This run uses the IHP SG13G2 PDK with a modified .lib file. The gates' delay, capacitance and power values were changed, so the results differ from those of the original IHP SG13G2. The other PDK files (.lef, .gds, wire RC) are unchanged.

--- src/rtl/drum_acc_stage.sv ---
// drum_acc_stage: accumulates a stream of unsigned DRUM products into a wide
// saturating sum. A finished packet result (sum, term count, overflow flag) is
// presented on a valid/ready output handshake.
module drum_acc_stage #(
   parameter int  N         = 16,
   parameter int  ACC_W     = 40,
   parameter int  MAX_TERMS = 256,
   localparam int CNT_W     = $clog2(MAX_TERMS + 1)
) (
   input  logic               clk,
   input  logic               rst,
   input  logic [2*N-1:0]     prod_data,
   input  logic               prod_valid,
   input  logic               prod_last,
   output logic               prod_ready,
   output logic [ACC_W-1:0]   acc_data,
   output logic [CNT_W-1:0]   acc_count,
   output logic               acc_ovf,
   output logic               acc_valid,
   input  logic               acc_ready
);

   localparam int SUM_W = ACC_W + 1;

   typedef enum logic {
      ACCUM = 1'b0,
      DONE  = 1'b1
   } state_t;

   state_t             state_reg;
   logic [ACC_W-1:0]   acc_data_reg;
   logic [CNT_W-1:0]   acc_count_reg;
   logic               acc_ovf_reg;
   logic               acc_valid_reg;

   logic [SUM_W-1:0]   sum_ext;
   logic [CNT_W-1:0]   count_inc;
   logic               term_limit;
   logic               prod_accept;
   logic               packet_end;

   // One guard bit above the accumulator exposes the carry used for saturation.
   assign sum_ext     = {1'b0, acc_data_reg} + SUM_W'(prod_data);
   assign count_inc   = acc_count_reg + CNT_W'(1);
   assign term_limit  = (count_inc == CNT_W'(MAX_TERMS));

   // Ready is held low during reset so no beat can slip in on the reset edge.
   assign prod_ready  = (state_reg == ACCUM) && !rst;
   assign prod_accept = prod_valid && prod_ready;

   // A packet closes on an explicit last or when the term limit is reached.
   assign packet_end  = prod_last || term_limit;

   // Two-state packet FSM: ACCUM sums accepted beats, DONE holds the result.
   always_ff @(posedge clk) begin
      if (rst) begin
         state_reg     <= ACCUM;
         acc_data_reg  <= '0;
         acc_count_reg <= '0;
         acc_ovf_reg   <= 1'b0;
         acc_valid_reg <= 1'b0;
      end else begin
         case (state_reg)
            ACCUM: begin
               if (prod_accept) begin
                  // Saturation is sticky: once overflowed, stay at all-ones.
                  if (sum_ext[ACC_W] || acc_ovf_reg) begin
                     acc_data_reg <= '1;
                     acc_ovf_reg  <= 1'b1;
                  end else begin
                     acc_data_reg <= sum_ext[ACC_W-1:0];
                  end
                  acc_count_reg <= count_inc;
                  if (packet_end) begin
                     state_reg     <= DONE;
                     acc_valid_reg <= 1'b1;
                  end
               end
            end
            DONE: begin
               // Result retired: clear for the next packet, no bypass of input.
               if (acc_ready) begin
                  state_reg     <= ACCUM;
                  acc_data_reg  <= '0;
                  acc_count_reg <= '0;
                  acc_ovf_reg   <= 1'b0;
                  acc_valid_reg <= 1'b0;
               end
            end
            default: begin
               state_reg     <= ACCUM;
               acc_valid_reg <= 1'b0;
            end
         endcase
      end
   end

   assign acc_data  = acc_data_reg;
   assign acc_count = acc_count_reg;
   assign acc_ovf   = acc_ovf_reg;
   assign acc_valid = acc_valid_reg;

endmodule

--- config.mk ---
export PLATFORM = ihp-sg13g2
export DESIGN_NAME = drum_acc_stage
export DESIGN_NICKNAME = d
export VERILOG_FILES = /design/src/rtl/drum_acc_stage.sv
export SDC_FILE = /design/constraint.sdc
export NUM_CORES = 1
export LEC_CHECK = 0
export ABC_AREA = 1
export BUFFER_PORTS_ARGS = -buffer_cell sg13g2_buf_2
export CELL_PAD_IN_SITES_DETAIL_PLACEMENT = 1
export CELL_PAD_IN_SITES_GLOBAL_PLACEMENT = 2
export CORE_UTILIZATION = 34
export DETAILED_ROUTE_END_ITERATION = 6
export LIB_FILES = /design/modified/sg13g2_stdcell_typ_1p20V_25C.lib
export PLACE_DENSITY = 0.88
export SLEW_MARGIN = 20
export SYNTH_ARGS = -nofsm -noshare
export SYNTH_HDL_FRONTEND = slang
export SYNTH_SLANG_ARGS = --single-unit
export TNS_END_PERCENT = 1
--- constraint.sdc ---
create_clock -name clk -period 2.7 [get_ports clk]
set_clock_uncertainty 0.05 [all_clocks]
set_input_delay 0.27 -clock clk [delete_from_list [all_inputs] [get_ports clk]]
set_output_delay 0.27 -clock clk [all_outputs]
set_load 0.02 [all_outputs]
--- ihp-sg13g2_excerpts/config.mk ---
# From ihp-sg13g2/config.mk (excerpt)
# The design's config.mk overrides what is set with ?=.
export DONT_USE_CELLS += \
sg13g2_lgcp_1 \
sg13g2_sighold \
sg13g2_slgcp_1 \
sg13g2_dfrbp_2
export IO_PLACER_V ?= Metal2
export IO_PLACER_H ?= Metal3
export MIN_ROUTING_LAYER    ?= Metal2
export MAX_ROUTING_LAYER    ?= Metal5
--- ihp-sg13g2_excerpts/tech.lef ---
# From ihp-sg13g2/lef/sg13g2_tech.lef (excerpt)
LAYER Metal2
  TYPE ROUTING ;
  DIRECTION VERTICAL ;
  PITCH 0.48 ;
  WIDTH 0.20 ;
END Metal2
LAYER Metal3
  TYPE ROUTING ;
  DIRECTION HORIZONTAL ;
  PITCH 0.42 ;
  WIDTH 0.20 ;
END Metal3
LAYER Metal4
  TYPE ROUTING ;
  DIRECTION VERTICAL ;
  PITCH 0.48 ;
  WIDTH 0.20 ;
END Metal4
LAYER Metal5
  TYPE ROUTING ;
  DIRECTION HORIZONTAL ;
  PITCH 0.42 ;
  WIDTH 0.20 ;
END Metal5
# From ihp-sg13g2/lef/sg13g2_stdcell.lef (excerpt)
SITE CoreSite
  CLASS CORE ;
  SIZE 0.48 BY 3.78 ;
END CoreSite
--- ihp-sg13g2_excerpts/setRC.tcl ---
# From ihp-sg13g2/setRC.tcl (excerpt)
# kohm/um and pF/um, for estimates until the routed wires are extracted.
set_layer_rc -layer Metal2 -resistance 2.53519E-03 -capacitance 1.69121E-04
set_layer_rc -layer Metal3 -resistance 1.54329E-03 -capacitance 1.82832E-04
set_layer_rc -layer Metal4 -resistance 6.31424E-04 -capacitance 1.66454E-04
set_layer_rc -layer Metal5 -resistance 6.84051E-04 -capacitance 8.57431E-05
set_wire_rc -signal -resistance 2.07259E-03 -capacitance 1.73072E-04
set_wire_rc -clock -resistance 2.48603E-03 -capacitance 1.44812E-04
--- ihp-sg13g2_excerpts/modified/cells.lib ---
/* Modified .lib (not the original IHP SG13G2 values) */
/* An excerpt, not the whole library; the values are the modified ones that the flow read. Cells:
   for some kinds of gate, the type with the most instances after synthesis of run 1. It also covers
   part of the worst setup path after layout of run 1. Delay tables are given for some arcs of that
   path, cut to the rows and columns near its slews and loads. Further tables are examples, with
   their first few index points only. Other cells, attributes and tables are omitted. */
/* /design/modified/sg13g2_stdcell_typ_1p20V_25C.lib (modified) */
library (sg13g2_stdcell_typ_1p20V_25C) {
  delay_model : table_lookup;
  capacitive_load_unit (1,pf);
  leakage_power_unit : "1pW";
  time_unit : "1ns";
  voltage_unit : "1V";
  nom_voltage : 1.2;
  power_lut_template (POWER_7x7ds1) {
    variable_1 : input_transition_time;
    variable_2 : total_output_net_capacitance;
  }
  lu_table_template (TIMING_DELAY_7x7ds1) {
    variable_1 : input_net_transition;
    variable_2 : total_output_net_capacitance;
  }
  power_lut_template (passive_POWER_7x1ds1) {
    variable_1 : input_transition_time;
  }
  cell (sg13g2_a21oi_1) {
    area : 9.072;
    cell_leakage_power : 137.372;
    pin (Y) {
      direction : "output";
      function : "!((A1*A2)+B1)";
      timing () {
        related_pin : "A1";
        timing_sense : negative_unate;
        timing_type : combinational;
        cell_fall (TIMING_DELAY_7x7ds1) {
          index_1 ("0.0186, 0.0966");
          index_2 ("0.001, 0.0234");
          values ( \
            "0.0398821, 0.13562", \
            "0.0693189, 0.17805" \
          );
        }
      }
      internal_power () {
        related_pin : "B1";
        rise_power (POWER_7x7ds1) {
          index_1 ("0.0186, 0.0966");
          index_2 ("0.001, 0.0234");
          values ( \
            "0.00213864, 0.00256534", \
            "0.00208195, 0.00232801" \
          );
        }
      }
    }
    pin (A1) {
      direction : "input";
      capacitance : 0.00352629;
    }
    pin (A2) {
      direction : "input";
      capacitance : 0.0035679;
    }
    pin (B1) {
      direction : "input";
      capacitance : 0.0033676;
    }
  }
  cell (sg13g2_and2_1) {
    area : 9.072;
    cell_leakage_power : 183.021;
    pin (X) {
      direction : "output";
      function : "(A*B)";
      timing () {
        related_pin : "A";
        timing_sense : positive_unate;
        timing_type : combinational;
        cell_rise (TIMING_DELAY_7x7ds1) {
          index_1 ("0.0186, 0.0966, 0.174");
          index_2 ("0.001, 0.0234, 0.039");
          values ( \
            "0.0490601, 0.0999607, 0.132301", \
            "0.0728805, 0.124501, 0.156785", \
            "0.0885121, 0.140744, 0.173196" \
          );
        }
      }
    }
    pin (A) {
      direction : "input";
      capacitance : 0.00264426;
    }
    pin (B) {
      direction : "input";
      capacitance : 0.00263756;
    }
  }
  cell (sg13g2_buf_1) {
    area : 7.2576;
    cell_leakage_power : 168.785;
    pin (X) {
      direction : "output";
      function : "A";
    }
    pin (A) {
      direction : "input";
      capacitance : 0.00208232;
    }
  }
  cell (sg13g2_buf_2) {
    area : 9.072;
    pin (X) {
      direction : "output";
      function : "A";
      timing () {
        related_pin : "A";
        timing_sense : positive_unate;
        timing_type : combinational;
        cell_rise (TIMING_DELAY_7x7ds1) {
          index_1 ("0.0186, 0.0966");
          index_2 ("0.001, 0.0468, 0.078");
          values ( \
            "0.0470974, 0.10601, 0.142772", \
            "0.0785471, 0.138367, 0.17509" \
          );
        }
      }
    }
    pin (A) {
      direction : "input";
      capacitance : 0.00240972;
    }
  }
  cell (sg13g2_dfrbpq_1) {
    area : 48.9888;
    cell_leakage_power : 1087.4;
    pin (Q) {
      direction : "output";
      function : "IQ";
    }
    pin (CLK) {
      direction : "input";
      capacitance : 0.00288047;
      internal_power () {
        rise_power (passive_POWER_7x1ds1) {
          index_1 ("0.0186, 0.0966");
          values ( \
            "0.0111573, 0.0107671" \
          );
        }
      }
    }
    pin (D) {
      direction : "input";
      capacitance : 0.0014764;
    }
    pin (RESET_B) {
      direction : "input";
      capacitance : 0.00529013;
    }
    ff (IQ,IQN) {
      clear : "RESET_B'";
      clocked_on : "CLK";
      next_state : "D";
    }
  }
  cell (sg13g2_dfrbpq_2) {
    area : 50.8032;
    pin (Q) {
      direction : "output";
      function : "IQ";
      timing () {
        related_pin : "CLK";
        timing_sense : non_unate;
        timing_type : rising_edge;
        cell_fall (TIMING_DELAY_7x7ds1) {
          index_1 ("0.0186, 0.0966");
          index_2 ("0.001, 0.0468, 0.078");
          values ( \
            "0.188479, 0.258961, 0.298578", \
            "0.230941, 0.301342, 0.341001" \
          );
        }
      }
    }
    pin (CLK) {
      direction : "input";
      capacitance : 0.00289022;
    }
    pin (D) {
      direction : "input";
      capacitance : 0.00148021;
    }
    pin (RESET_B) {
      direction : "input";
      capacitance : 0.00533595;
    }
    ff (IQ,IQN) {
      clear : "RESET_B'";
      clocked_on : "CLK";
      next_state : "D";
    }
  }
  cell (sg13g2_inv_1) {
    area : 5.4432;
    cell_leakage_power : 80.0141;
    pin (Y) {
      direction : "output";
      function : "!(A)";
    }
    pin (A) {
      direction : "input";
      capacitance : 0.00246601;
    }
  }
  cell (sg13g2_inv_2) {
    area : 7.2576;
    pin (Y) {
      direction : "output";
      function : "!(A)";
      timing () {
        related_pin : "A";
        timing_sense : negative_unate;
        timing_type : combinational;
        cell_fall (TIMING_DELAY_7x7ds1) {
          index_1 ("0.0186, 0.0966");
          index_2 ("0.001, 0.0468");
          values ( \
            "0.0181679, 0.0752502", \
            "0.035929, 0.123111" \
          );
        }
      }
    }
    pin (A) {
      direction : "input";
      capacitance : 0.0048804;
    }
  }
  cell (sg13g2_nand2_1) {
    area : 7.2576;
    cell_leakage_power : 186.865;
    pin (Y) {
      direction : "output";
      function : "!(A*B)";
      timing () {
        related_pin : "A";
        timing_sense : negative_unate;
        timing_type : combinational;
        cell_rise (TIMING_DELAY_7x7ds1) {
          index_1 ("0.0186, 0.0966");
          index_2 ("0.001, 0.0234, 0.039");
          values ( \
            "0.0272616, 0.104232, 0.156115", \
            "0.0524467, 0.155416, 0.209149" \
          );
        }
      }
    }
    pin (A) {
      direction : "input";
      capacitance : 0.0032611;
    }
    pin (B) {
      direction : "input";
      capacitance : 0.00336528;
    }
  }
  cell (sg13g2_nor2_1) {
    area : 7.2576;
    cell_leakage_power : 173.31;
    pin (Y) {
      direction : "output";
      function : "!(A+B)";
      internal_power () {
        related_pin : "B";
        rise_power (POWER_7x7ds1) {
          index_1 ("0.0186, 0.0966, 0.174");
          index_2 ("0.001, 0.0234, 0.039");
          values ( \
            "0.00120234, 0.00142722, 0.00142857", \
            "0.00115744, 0.00129088, 0.00131", \
            "0.00124038, 0.00127898, 0.00128923" \
          );
        }
      }
    }
    pin (A) {
      direction : "input";
      capacitance : 0.00325353;
    }
    pin (B) {
      direction : "input";
      capacitance : 0.00312339;
    }
  }
  cell (sg13g2_nor2_2) {
    area : 10.8864;
    pin (Y) {
      direction : "output";
      function : "!(A+B)";
      timing () {
        related_pin : "A";
        timing_sense : negative_unate;
        timing_type : combinational;
        cell_rise (TIMING_DELAY_7x7ds1) {
          index_1 ("0.0186, 0.0966");
          index_2 ("0.001, 0.0234, 0.039");
          values ( \
            "0.0334854, 0.0902726, 0.128826", \
            "0.0533189, 0.116363, 0.155593" \
          );
        }
      }
    }
    pin (A) {
      direction : "input";
      capacitance : 0.00620955;
    }
    pin (B) {
      direction : "input";
      capacitance : 0.00599662;
    }
  }
  cell (sg13g2_nor2b_2) {
    area : 12.7008;
    pin (Y) {
      direction : "output";
      function : "!(A+!B_N)";
      timing () {
        related_pin : "A";
        timing_sense : negative_unate;
        timing_type : combinational;
        cell_fall (TIMING_DELAY_7x7ds1) {
          index_1 ("0.0186, 0.0966, 0.174");
          index_2 ("0.001, 0.0468");
          values ( \
            "0.0170444, 0.0647801", \
            "0.0334012, 0.10405", \
            "0.0420081, 0.133582" \
          );
        }
      }
    }
    pin (A) {
      direction : "input";
      capacitance : 0.00606867;
    }
    pin (B_N) {
      direction : "input";
      capacitance : 0.0028681;
    }
  }
  cell (sg13g2_nor3_2) {
    area : 16.3296;
    pin (Y) {
      direction : "output";
      function : "!(A+B+C)";
      timing () {
        related_pin : "C";
        timing_sense : negative_unate;
        timing_type : combinational;
        cell_fall (TIMING_DELAY_7x7ds1) {
          index_1 ("0.0186, 0.0966");
          index_2 ("0.001, 0.0468, 0.078");
          values ( \
            "0.0186284, 0.063783, 0.0931702", \
            "0.0368819, 0.103242, 0.135049" \
          );
        }
      }
    }
    pin (A) {
      direction : "input";
      capacitance : 0.00616287;
    }
    pin (B) {
      direction : "input";
      capacitance : 0.00615443;
    }
    pin (C) {
      direction : "input";
      capacitance : 0.00596188;
    }
  }
  cell (sg13g2_o21ai_1) {
    area : 9.072;
    cell_leakage_power : 202.624;
    pin (Y) {
      direction : "output";
      function : "!((A1+A2)*B1)";
      timing () {
        related_pin : "A1";
        timing_sense : negative_unate;
        timing_type : combinational;
        cell_rise (TIMING_DELAY_7x7ds1) {
          index_1 ("0.0186, 0.0966, 0.174");
          index_2 ("0.001, 0.0234, 0.039");
          values ( \
            "0.0748625, 0.250462, 0.370702", \
            "0.10679, 0.286756, 0.407313", \
            "0.12755, 0.317817, 0.438815" \
          );
        }
      }
    }
    pin (A1) {
      direction : "input";
      capacitance : 0.00354013;
    }
    pin (A2) {
      direction : "input";
      capacitance : 0.00350763;
    }
    pin (B1) {
      direction : "input";
      capacitance : 0.00337011;
    }
  }
  cell (sg13g2_tiehi) {
    area : 7.2576;
    cell_leakage_power : 126.584;
    pin (L_HI) {
      direction : "output";
      function : "1";
    }
  }
  cell (sg13g2_xnor2_1) {
    area : 14.5152;
    cell_leakage_power : 401.22;
    pin (Y) {
      direction : "output";
      function : "!(A^B)";
      timing () {
        related_pin : "A";
        timing_sense : non_unate;
        timing_type : combinational;
        cell_rise (TIMING_DELAY_7x7ds1) {
          index_1 ("0.0186, 0.0966");
          index_2 ("0.001, 0.0234");
          values ( \
            "0.0500444, 0.171502", \
            "0.0753828, 0.201096" \
          );
        }
      }
    }
    pin (A) {
      direction : "input";
      capacitance : 0.00590288;
    }
    pin (B) {
      direction : "input";
      capacitance : 0.00534273;
    }
  }
}
The following results are with the modified .lib, not the original.
* Use of the excerpt's cells after synthesis of run 1 *
cells by type
  cell                           number  total area (um^2)
  nor2_1                         171     1241.0
  a21oi_1                        63      571.5
  dfrbpq_1                       52      2547.4
  inv_1                          46      250.4
  and2_1                         41      372.0
  nand2_1                        36      261.3
  nor2b_2                        30      381.0
  xnor2_1                        29      420.9
  buf_1                          12      87.1
  o21ai_1                        4       36.3
  nor2_2                         3       32.7
  nor3_2                         2       32.7
  inv_2                          2       14.5
  tiehi                          1       7.3
  types not in the excerpt (11)  98      1090.4
  all cells                      590     7346.5

* Cell delays on the worst setup path of the routed design of run 1 *
With extracted wires. A load is pins plus wire; the timer also models wire resistance, so a delay can differ from the table's value at that load.

start of the path
  path kind = register -> register
  launch clock arrival = 0.1400 ns

arcs
  cell               pins      transitions   input wire delay (ns)  input transition (ns)  fanout  output load (pF)  arc delay (ns)  output arrival (ns)
  dfrbpq_2           CLK -> Q  rise -> fall  0.0000                 0.0255                 4       0.0213            0.2232          0.3632
  nor2_2             A -> Y    fall -> rise  0.0004                 0.0511                 2       0.0114            0.0694          0.4330
  inv_2              A -> Y    rise -> fall  0.0001                 0.0550                 1       0.0079            0.0372          0.4703
  a21oi_2            A1 -> Y   fall -> rise  0.0000                 0.0249                 2       0.0136            0.0828          0.5532
  nor2b_2            A -> Y    rise -> fall  0.0002                 0.0814                 1       0.0063            0.0379          0.5913
  nor2b_2            A -> Y    fall -> rise  0.0000                 0.0244                 2       0.0134            0.0589          0.6502
  nor2b_2            A -> Y    rise -> fall  0.0001                 0.0604                 1       0.0069            0.0335          0.6838
  nor2b_2            A -> Y    fall -> rise  0.0000                 0.0250                 2       0.0135            0.0594          0.7432
  nor2b_2            A -> Y    rise -> fall  0.0002                 0.0607                 1       0.0074            0.0342          0.7776
  nor2b_2            A -> Y    fall -> rise  0.0001                 0.0257                 2       0.0136            0.0600          0.8376
  nor2b_2            A -> Y    rise -> fall  0.0001                 0.0613                 2       0.0127            0.0414          0.8791
  nor2b_2            A -> Y    fall -> rise  0.0001                 0.0309                 2       0.0126            0.0587          0.9379
  [... 15 more ...]  --        --            --                     --                     --      --                --              --
  nor2b_2            A -> Y    fall -> rise  0.0001                 0.0251                 3       0.0175            0.0695          1.7466
  nor2b_2            A -> Y    rise -> fall  0.0002                 0.0740                 1       0.0092            0.0401          1.7868
  nor2b_2            A -> Y    fall -> rise  0.0001                 0.0269                 2       0.0137            0.0604          1.8474
  nor2b_2            A -> Y    rise -> fall  0.0001                 0.0620                 1       0.0083            0.0357          1.8832
  nor2b_2            A -> Y    fall -> rise  0.0001                 0.0258                 2       0.0117            0.0550          1.9384
  nor3_2             C -> Y    rise -> fall  0.0001                 0.0550                 1       0.0073            0.0347          1.9732
  nor2_2             B -> Y    fall -> rise  0.0000                 0.0370                 2       0.0066            0.0456          2.0189
  buf_2              A -> X    rise -> rise  0.0001                 0.0424                 7       0.0278            0.0911          2.1100
  buf_2              A -> X    rise -> rise  0.0005                 0.0558                 7       0.0400            0.1118          2.2224
  a21oi_1            A1 -> Y   rise -> fall  0.0010                 0.0762                 1       0.0068            0.0890          2.3123
  nor2_1             B -> Y    fall -> rise  0.0001                 0.0664                 1       0.0038            0.0567          2.3691
  nor2_1             B -> Y    rise -> fall  0.0000                 0.0485                 1       0.0029            0.0300          2.3991

end of the path
  data arrival time = 2.3991 ns
  required time = 2.6592 ns
  slack = 0.2601 ns

The following results are with the modified .lib, not the original.
==> flow_summary.yaml, run 1 <==
clock_tree:
  post_cts_resized: 0
  cts.repair_timing.setup_buffer_count: 0
  clock_tree_from_tritoncts: "done"
  cts-htree-levels: 3
  cts-root-buf: "buf_8"
  cts_made_buffers: 9
  number_of_hold_repair_buffers_added_at_the_cts_stage: 0
  worstSkewPairLatency_ns: 0.15
  clk_path_buf_depth: 2
  clkSinkCount: 52
  clkSlewWorstSetupHoldPaths_ns: 0.03
setup_path:
  timing.critical_path.slowest_cell_delay_ns: 0.22
  worstSetupStartpoint: "acc_data[1]$_SDFFE_PP0P_"
  cp_data_required_time_ns: 2.66
  crit_path_top_delay_cell: "dfrbpq_2"
  start_kind: "register"
  top_fanout_value_on_the_critical_path: 7
  worst_setup_path_end_kind: "register"
  rr_startpoint: "acc_data[1]$_SDFFE_PP0P_"
  critical_path.most_common_cell: "nor2b_2"
  worstPathArrival_ns: 2.40
  crit_type: "register to register"
detailed_routing:
  ant_nets: 0
  metal3RoutedLength_mm: 7.015
  first_iter_violations: 170
  routed-wl-metal4_um: 59
  dr.pass1.iters: 4
  postRouteWirelength_mm: 16.49
  drcViolationCount: 0
  highest-signal-layer: "Metal4"
  dr_total_vias: 3869
  wl_per_cell_um: 21.95
  detail_route.wirelength.metal2_mm: 9.413
  detail_route.vias_per_cell: 5.152
die:
  core_area_um2: 21030
  initial_standard_cell_utilization_of_the_core_pct: 34.94
  die_w_um: 182.0
  die_height_um: 182.0
  std_cell_rows: 38
  ios: 89
  die_area_um2: 33120
  tapcell.inserted: 0
status:
  status: "finished, final reports clean"
sta:
  fmax_mhz: 409.9
  worst_pin_slew_ns: 0.2329
  timing.final.setup_violations: 0
  hold_viol: 0
  grt_setup_unrepaired: "true"
  slew_headroom_pct: 90.71
  fanout_violations: 0
  fin_crit_sh_pct: 90.37
  final.min_clock_period_ns: 2.440
  report.final.slew_viol_count: 0
cells_and_area:
  finalNetCount: 786
  synthToLayoutAreaGrowth_pct: 19.68
  postLayoutCoreUtil_pct: 41.81
  fin_area_um2: 8793
  share_of_final_layout_standard_cells_stronger_than_drive_strength_1_pct: 19.84
  largest_reg_flops: 40
  final_cells: 751
  antennaDiodeCount: 0
synth:
  synth-seq-area-share_pct: 34.68
  synth_ff_type: "dfrbpq_1"
  syn_area_per_cell_um2: 12.45
  synth_cells: 590
  synth_top_cell_area_share_pct: 34.68
  synth_top_cells_by_count: "nor2_1 (171), a21oi_1 (63), dfrbpq_1 (52)"
  yosysTopAreaCell: "dfrbpq_1"
  synth_warnings: 1
  dominant_cell_by_count_in_the_synthesized_netlist: "nor2_1"
  synth_area_um2: 7347
  synth.distinct_cells: 25
  yosys_register_bits: 52
  netlist_top_cells_area: "dfrbpq_1 (35%), nor2_1 (17%), a21oi_1 (7.8%)"
global_routing:
  grt_pass1_vias: 4379
  grt_pass1_wl_mm: 27.60
  grt_max_degree: 9
  antenna_found_initial: 0
  overflow: 0
  grt_util_all_layers_pct: 7.065
flow_run:
  drv.max_cap_violation_count: 0
pwr:
  swShare_pct: 23.51
  power_density_nw_per_um2: 206.0
  intPower_w: 0.001384
  vdd.ir_drop.worst_uv: 3536
  p_leak_nw: 1541
  sequentialPowerShare_pct: 62.1
  clock_power_share_pct: 21.8
  p_switching_w: 0.0004258
  combinationalPowerShare_pct: 16.1
placed_design:
  place_inst: 738
  place_hpwl_mm: 13.79
  quantity_of_i_o_buffers_inserted_on_ports: 88
  finalWeightedCongestion: 0.4883
  cell_area_placed_um2: 8497
worst_hold_path:
  hold_path_class: "primary input to register"
  min_from: "rst"
cell families (layout without fill, tap and decap cells):
logic type	Yosys count	in the layout	share of synthesized area [%]
XOR/XNOR	49	49	9.681
buffers and inverters	66	176	6.594
other	1	52	0.09879
flip-flops	52	52	34.68
AND/OR/NAND/NOR	353	353	40.33
AO/OA/AOI/OAI	69	69	8.619
power by group through the flow:
stage	clock, W	sequential (W)	combinational, W
after floorplan	0	0.00115	0.000186
after global placement	0	0.00113	0.000287
after detailed placement	0	0.00113	0.000293
after CTS	0.000416	0.00112	0.000295
after global routing	0.000446	0.00113	0.000335
final	0.000395	0.00112	0.000292
through the flow:
| stage | setup TNS, ns | power, W | worst slack [ns] | hold slack (ns) |
|---|---|---|---|---|
| 2_1_floorplan | 0 | 0.001332 | 0.3750 | 0.3064 |
| 3_3_place_gp | 0 | 0.001419 | 0.1638 | 0.2747 |
| 3_5_place_dp | 0 | 0.001426 | 0.09643 | 0.2828 |
| 4_1_cts | 0 | 0.001835 | 0.1657 | 0.2441 |
| 5_1_grt | -0.0008751 | 0.001909 | -0.0008751 | 0.2512 |
| 6_report | 0 | 0.001811 | 0.2601 | 0.2452 |
cell usage in the layout (no fill, tap or decap):
cell type	netlist	final
a21oi_1	63	63
a21oi_2	1	1
a22oi_1	1	1
and2_1	41	41
buf_1	12	21
buf_2	0	92
buf_4	1	6
buf_8	5	9
dfrbpq_1	52	50
dfrbpq_2	0	2
inv_1	46	45
inv_2	2	3
nand2_1	36	36
nand2b_1	4	4
nand3_1	3	3
nand4_1	2	2
nor2_1	171	170
nor2_2	3	4
nor2b_1	36	36
nor2b_2	30	30
nor3_1	23	23
nor3_2	2	2
nor4_1	2	2
o21ai_1	4	4
tiehi	1	52
xnor2_1	29	29
xor2_1	20	20
final timing paths:
kind	endpoint	depth (start not counted)	slack, ns
setup reg to reg	acc_data[9]$_SDFFE_PP0P_	38	0.26
setup / recovery	acc_data[9]$_SDFFE_PP0P_	38	0.26
hold reg to reg	acc_count[4]$_SDFFE_PP0P_	2	0.28
hold / removal	acc_data[0]$_SDFFE_PP0P_	2	0.25
critical path: cells and delay by family, from the launching register on:
kind,cells,cell delay (ns)
AOI/OAI and AO/OA,2,0.17
buffers and inverters,3,0.24
DFF,1,0.22
and+or+nand+nor,33,1.62
layout make-up:
class	count	area [µm²]
timing repair buffer	115	1016
fill	1614	12240
multi-input combinational	471	4311
clock buffer	13	270.3
sequential	52	2551
tie	52	377.4
inverter	48	266.7
layer usage:
metal   GRT usage, %  up-vias
Metal1             -     2145
Metal2         18.19     1709
Metal3         10.90       15
Metal4             0        0
Metal5             0        -
No activity file was read; power rests on OpenSTA's default activity.
==> run 2, diff against run 1 <==
CORE_MARGIN = 18   (was default)
GPL_TIMING_DRIVEN = 1   (was default)
MAX_ROUTING_LAYER = Metal4   (was default)
The following results are with the modified .lib, not the original.
==> run 2 against run 1 <==
Against the previous run: non-clock buffer count is 5 higher; sequential share of layout area is 0.25 points lower; clock-buffer cell count stayed put; critical path depth stayed put; final area is 0.87% higher; combinational power hardly changed; critical path type unchanged; highest routed layer unchanged.
==> flow_summary.yaml, run 2 (synthesis gave the netlist of run 1 again) <==
status:
  status: "finished, final reports clean"
setup_path:
  worst_setup_path_end_kind: "register"
  crit_type: "register to register"
  start_kind: "register"
  crit_path_end: "acc_data[17]$_SDFFE_PP0P_"
  worstPathArrival_ns: 2.43
  reg2reg_to: "acc_data[17]$_SDFFE_PP0P_"
  top_fanout_value_on_the_critical_path: 8
  critical_path.most_common_cell: "nor2b_2"
  crit_path_top_delay_cell: "dfrbpq_2"
  cp_data_required_time_ns: 2.66
  worstSetupStartpoint: "acc_data[1]$_SDFFE_PP0P_"
  rr_startpoint: "acc_data[1]$_SDFFE_PP0P_"
  timing.critical_path.slowest_cell_delay_ns: 0.22
  timing.reg2reg.setup_slack_ns: 0.23
  cells_on_worst_reg2reg_path: 38
pwr:
  overall_power_consumption_w: 0.001806
  power_density_nw_per_um2: 203.7
  vdd.ir_drop.worst_uv: 6137
  p_leak_nw: 1529
sta:
  report.final.slew_viol_count: 0
  whs_ns: 0.2337
  fmax_mhz: 404.7
  slew_headroom_pct: 90.14
  fanout_violations: 0
  worst_pin_slew_ns: 0.2472
  final.min_clock_period_ns: 2.471
  layout_setup_ws_ns: 0.2290
  timing.final.setup_violations: 0
  hold_viol: 0
  fin_crit_sh_pct: 91.52
  grt_setup_unrepaired: "true"
clock_tree:
  cts_made_buffers: 9
  clk_path_buf_depth: 2
  cts-htree-levels: 3
  cts-root-buf: "buf_8"
  number_of_hold_repair_buffers_added_at_the_cts_stage: 0
  clkSlewWorstSetupHoldPaths_ns: 0.03
  worstSkewPairLatency_ns: 0.14
  clock_tree_from_tritoncts: "done"
  clkSinkCount: 52
detailed_routing:
  postRouteWirelength_mm: 16.36
  wl_per_cell_um: 21.64
  routed-wl-metal4_um: 286
  detail_route.wirelength.metal2_mm: 9.145
  dr.pass1.iters: 4
  first_iter_violations: 142
  detail_route.vias_per_cell: 5.097
  metal3RoutedLength_mm: 6.929
  drcViolationCount: 0
  dr_total_vias: 3853
  ant_nets: 0
placed_design:
  place_hpwl_mm: 13.73
  place_inst: 736
  finalWeightedCongestion: 0.6115
  quantity_of_i_o_buffers_inserted_on_ports: 88
  place_ws_ns: 0.06314
die:
  core_area_um2: 21030
  ios: 89
  die_area_um2: 33490
  die_w_um: 183.0
  std_cell_rows: 38
  initial_standard_cell_utilization_of_the_core_pct: 34.94
  tapcell.inserted: 0
  die_height_um: 183.0
global_routing:
  antenna_found_initial: 0
  overflow: 0
  grt_pass1_wl_mm: 26.11
  grt_max_degree: 9
  grt_pass1_vias: 4166
  grt_util_all_layers_pct: 9.239
cells_and_area:
  final_cells: 756
  filler_cell_count: 1623
  largest_reg_flops: 40
  synthToLayoutAreaGrowth_pct: 20.72
  finalNetCount: 791
  most-common-layout-cells: "nor2_1 (170), buf_2 (91), a21oi_1 (61)"
  share_of_final_layout_standard_cells_stronger_than_drive_strength_1_pct: 20.11
  antennaDiodeCount: 0
  layout_commonest_cell: "nor2_1"
  postLayoutCoreUtil_pct: 42.17
flow_run:
  drv.max_cap_violation_count: 0
worst_hold_path:
  hold_path_class: "primary input to register"
## run 2: worst min path at each step
stage	startpoint	to	slack [ns]	depth (start not counted)
after floorplan	state_reg$_SDFF_PP0_	state_reg$_SDFF_PP0_	0.31	4
after global placement	acc_count[3]$_SDFFE_PP0P_	acc_count[3]$_SDFFE_PP0P_	0.27	2
after detailed placement	acc_count[4]$_SDFFE_PP0P_	acc_count[4]$_SDFFE_PP0P_	0.28	2
after CTS	rst	acc_data[1]$_SDFFE_PP0P_	0.23	2
after global routing	rst	acc_data[1]$_SDFFE_PP0P_	0.23	2
final	rst	acc_data[1]$_SDFFE_PP0P_	0.23	2
## run 2: stage by stage
stage          area, µm²  TNS (ns)
5_1_grt             8869  -0.06256
3_3_place_gp        8508         0
3_5_place_dp        8508         0
2_1_floorplan       7717         0
6_report            8869         0
4_1_cts             8778         0
## run 2: repair_timing
item                                    4_1_cts  5_1_grt
gates resized for setup                       0       11
setup buffers                                 0        7
endpoints found under the setup margin        0       32
## run 2: area by class of cell
class,instances,area [µm²],area share [%]
Multi-Input combinational cell,471,4329,48.81
Timing Repair Buffer,120,1076,12.13
Tie cell,52,377.4,4.255
Sequential cell,52,2551,28.76
Inverter,48,264.9,2.987
Clock buffer,13,270.3,3.048
## run 2: metal layers
layer / share of wire (%) / vias up / GRT usage (%)
Metal3: 42 / 40 / 10.08
Metal5: 0 / - / -
Metal1: - / 2153 / -
Metal2: 56 / 1660 / 17.36
Metal4: 1.7 / 0 / 0.02686
## run 2: report_power, final
part           internal (W)  switching, W  total, W
clock network      0.000189      0.000200  0.000390
registers           0.00110     0.0000236   0.00112
logic             0.0000958      0.000197  0.000293
## run 2: critical path, delay by kind of cell (launching register included)
family | cells | cell delay (ns)
and+or+nand+nor | 33 | 1.68
buffers and inverters | 3 | 0.24
AOI/OAI and AO/OA | 2 | 0.15
DFF | 1 | 0.22
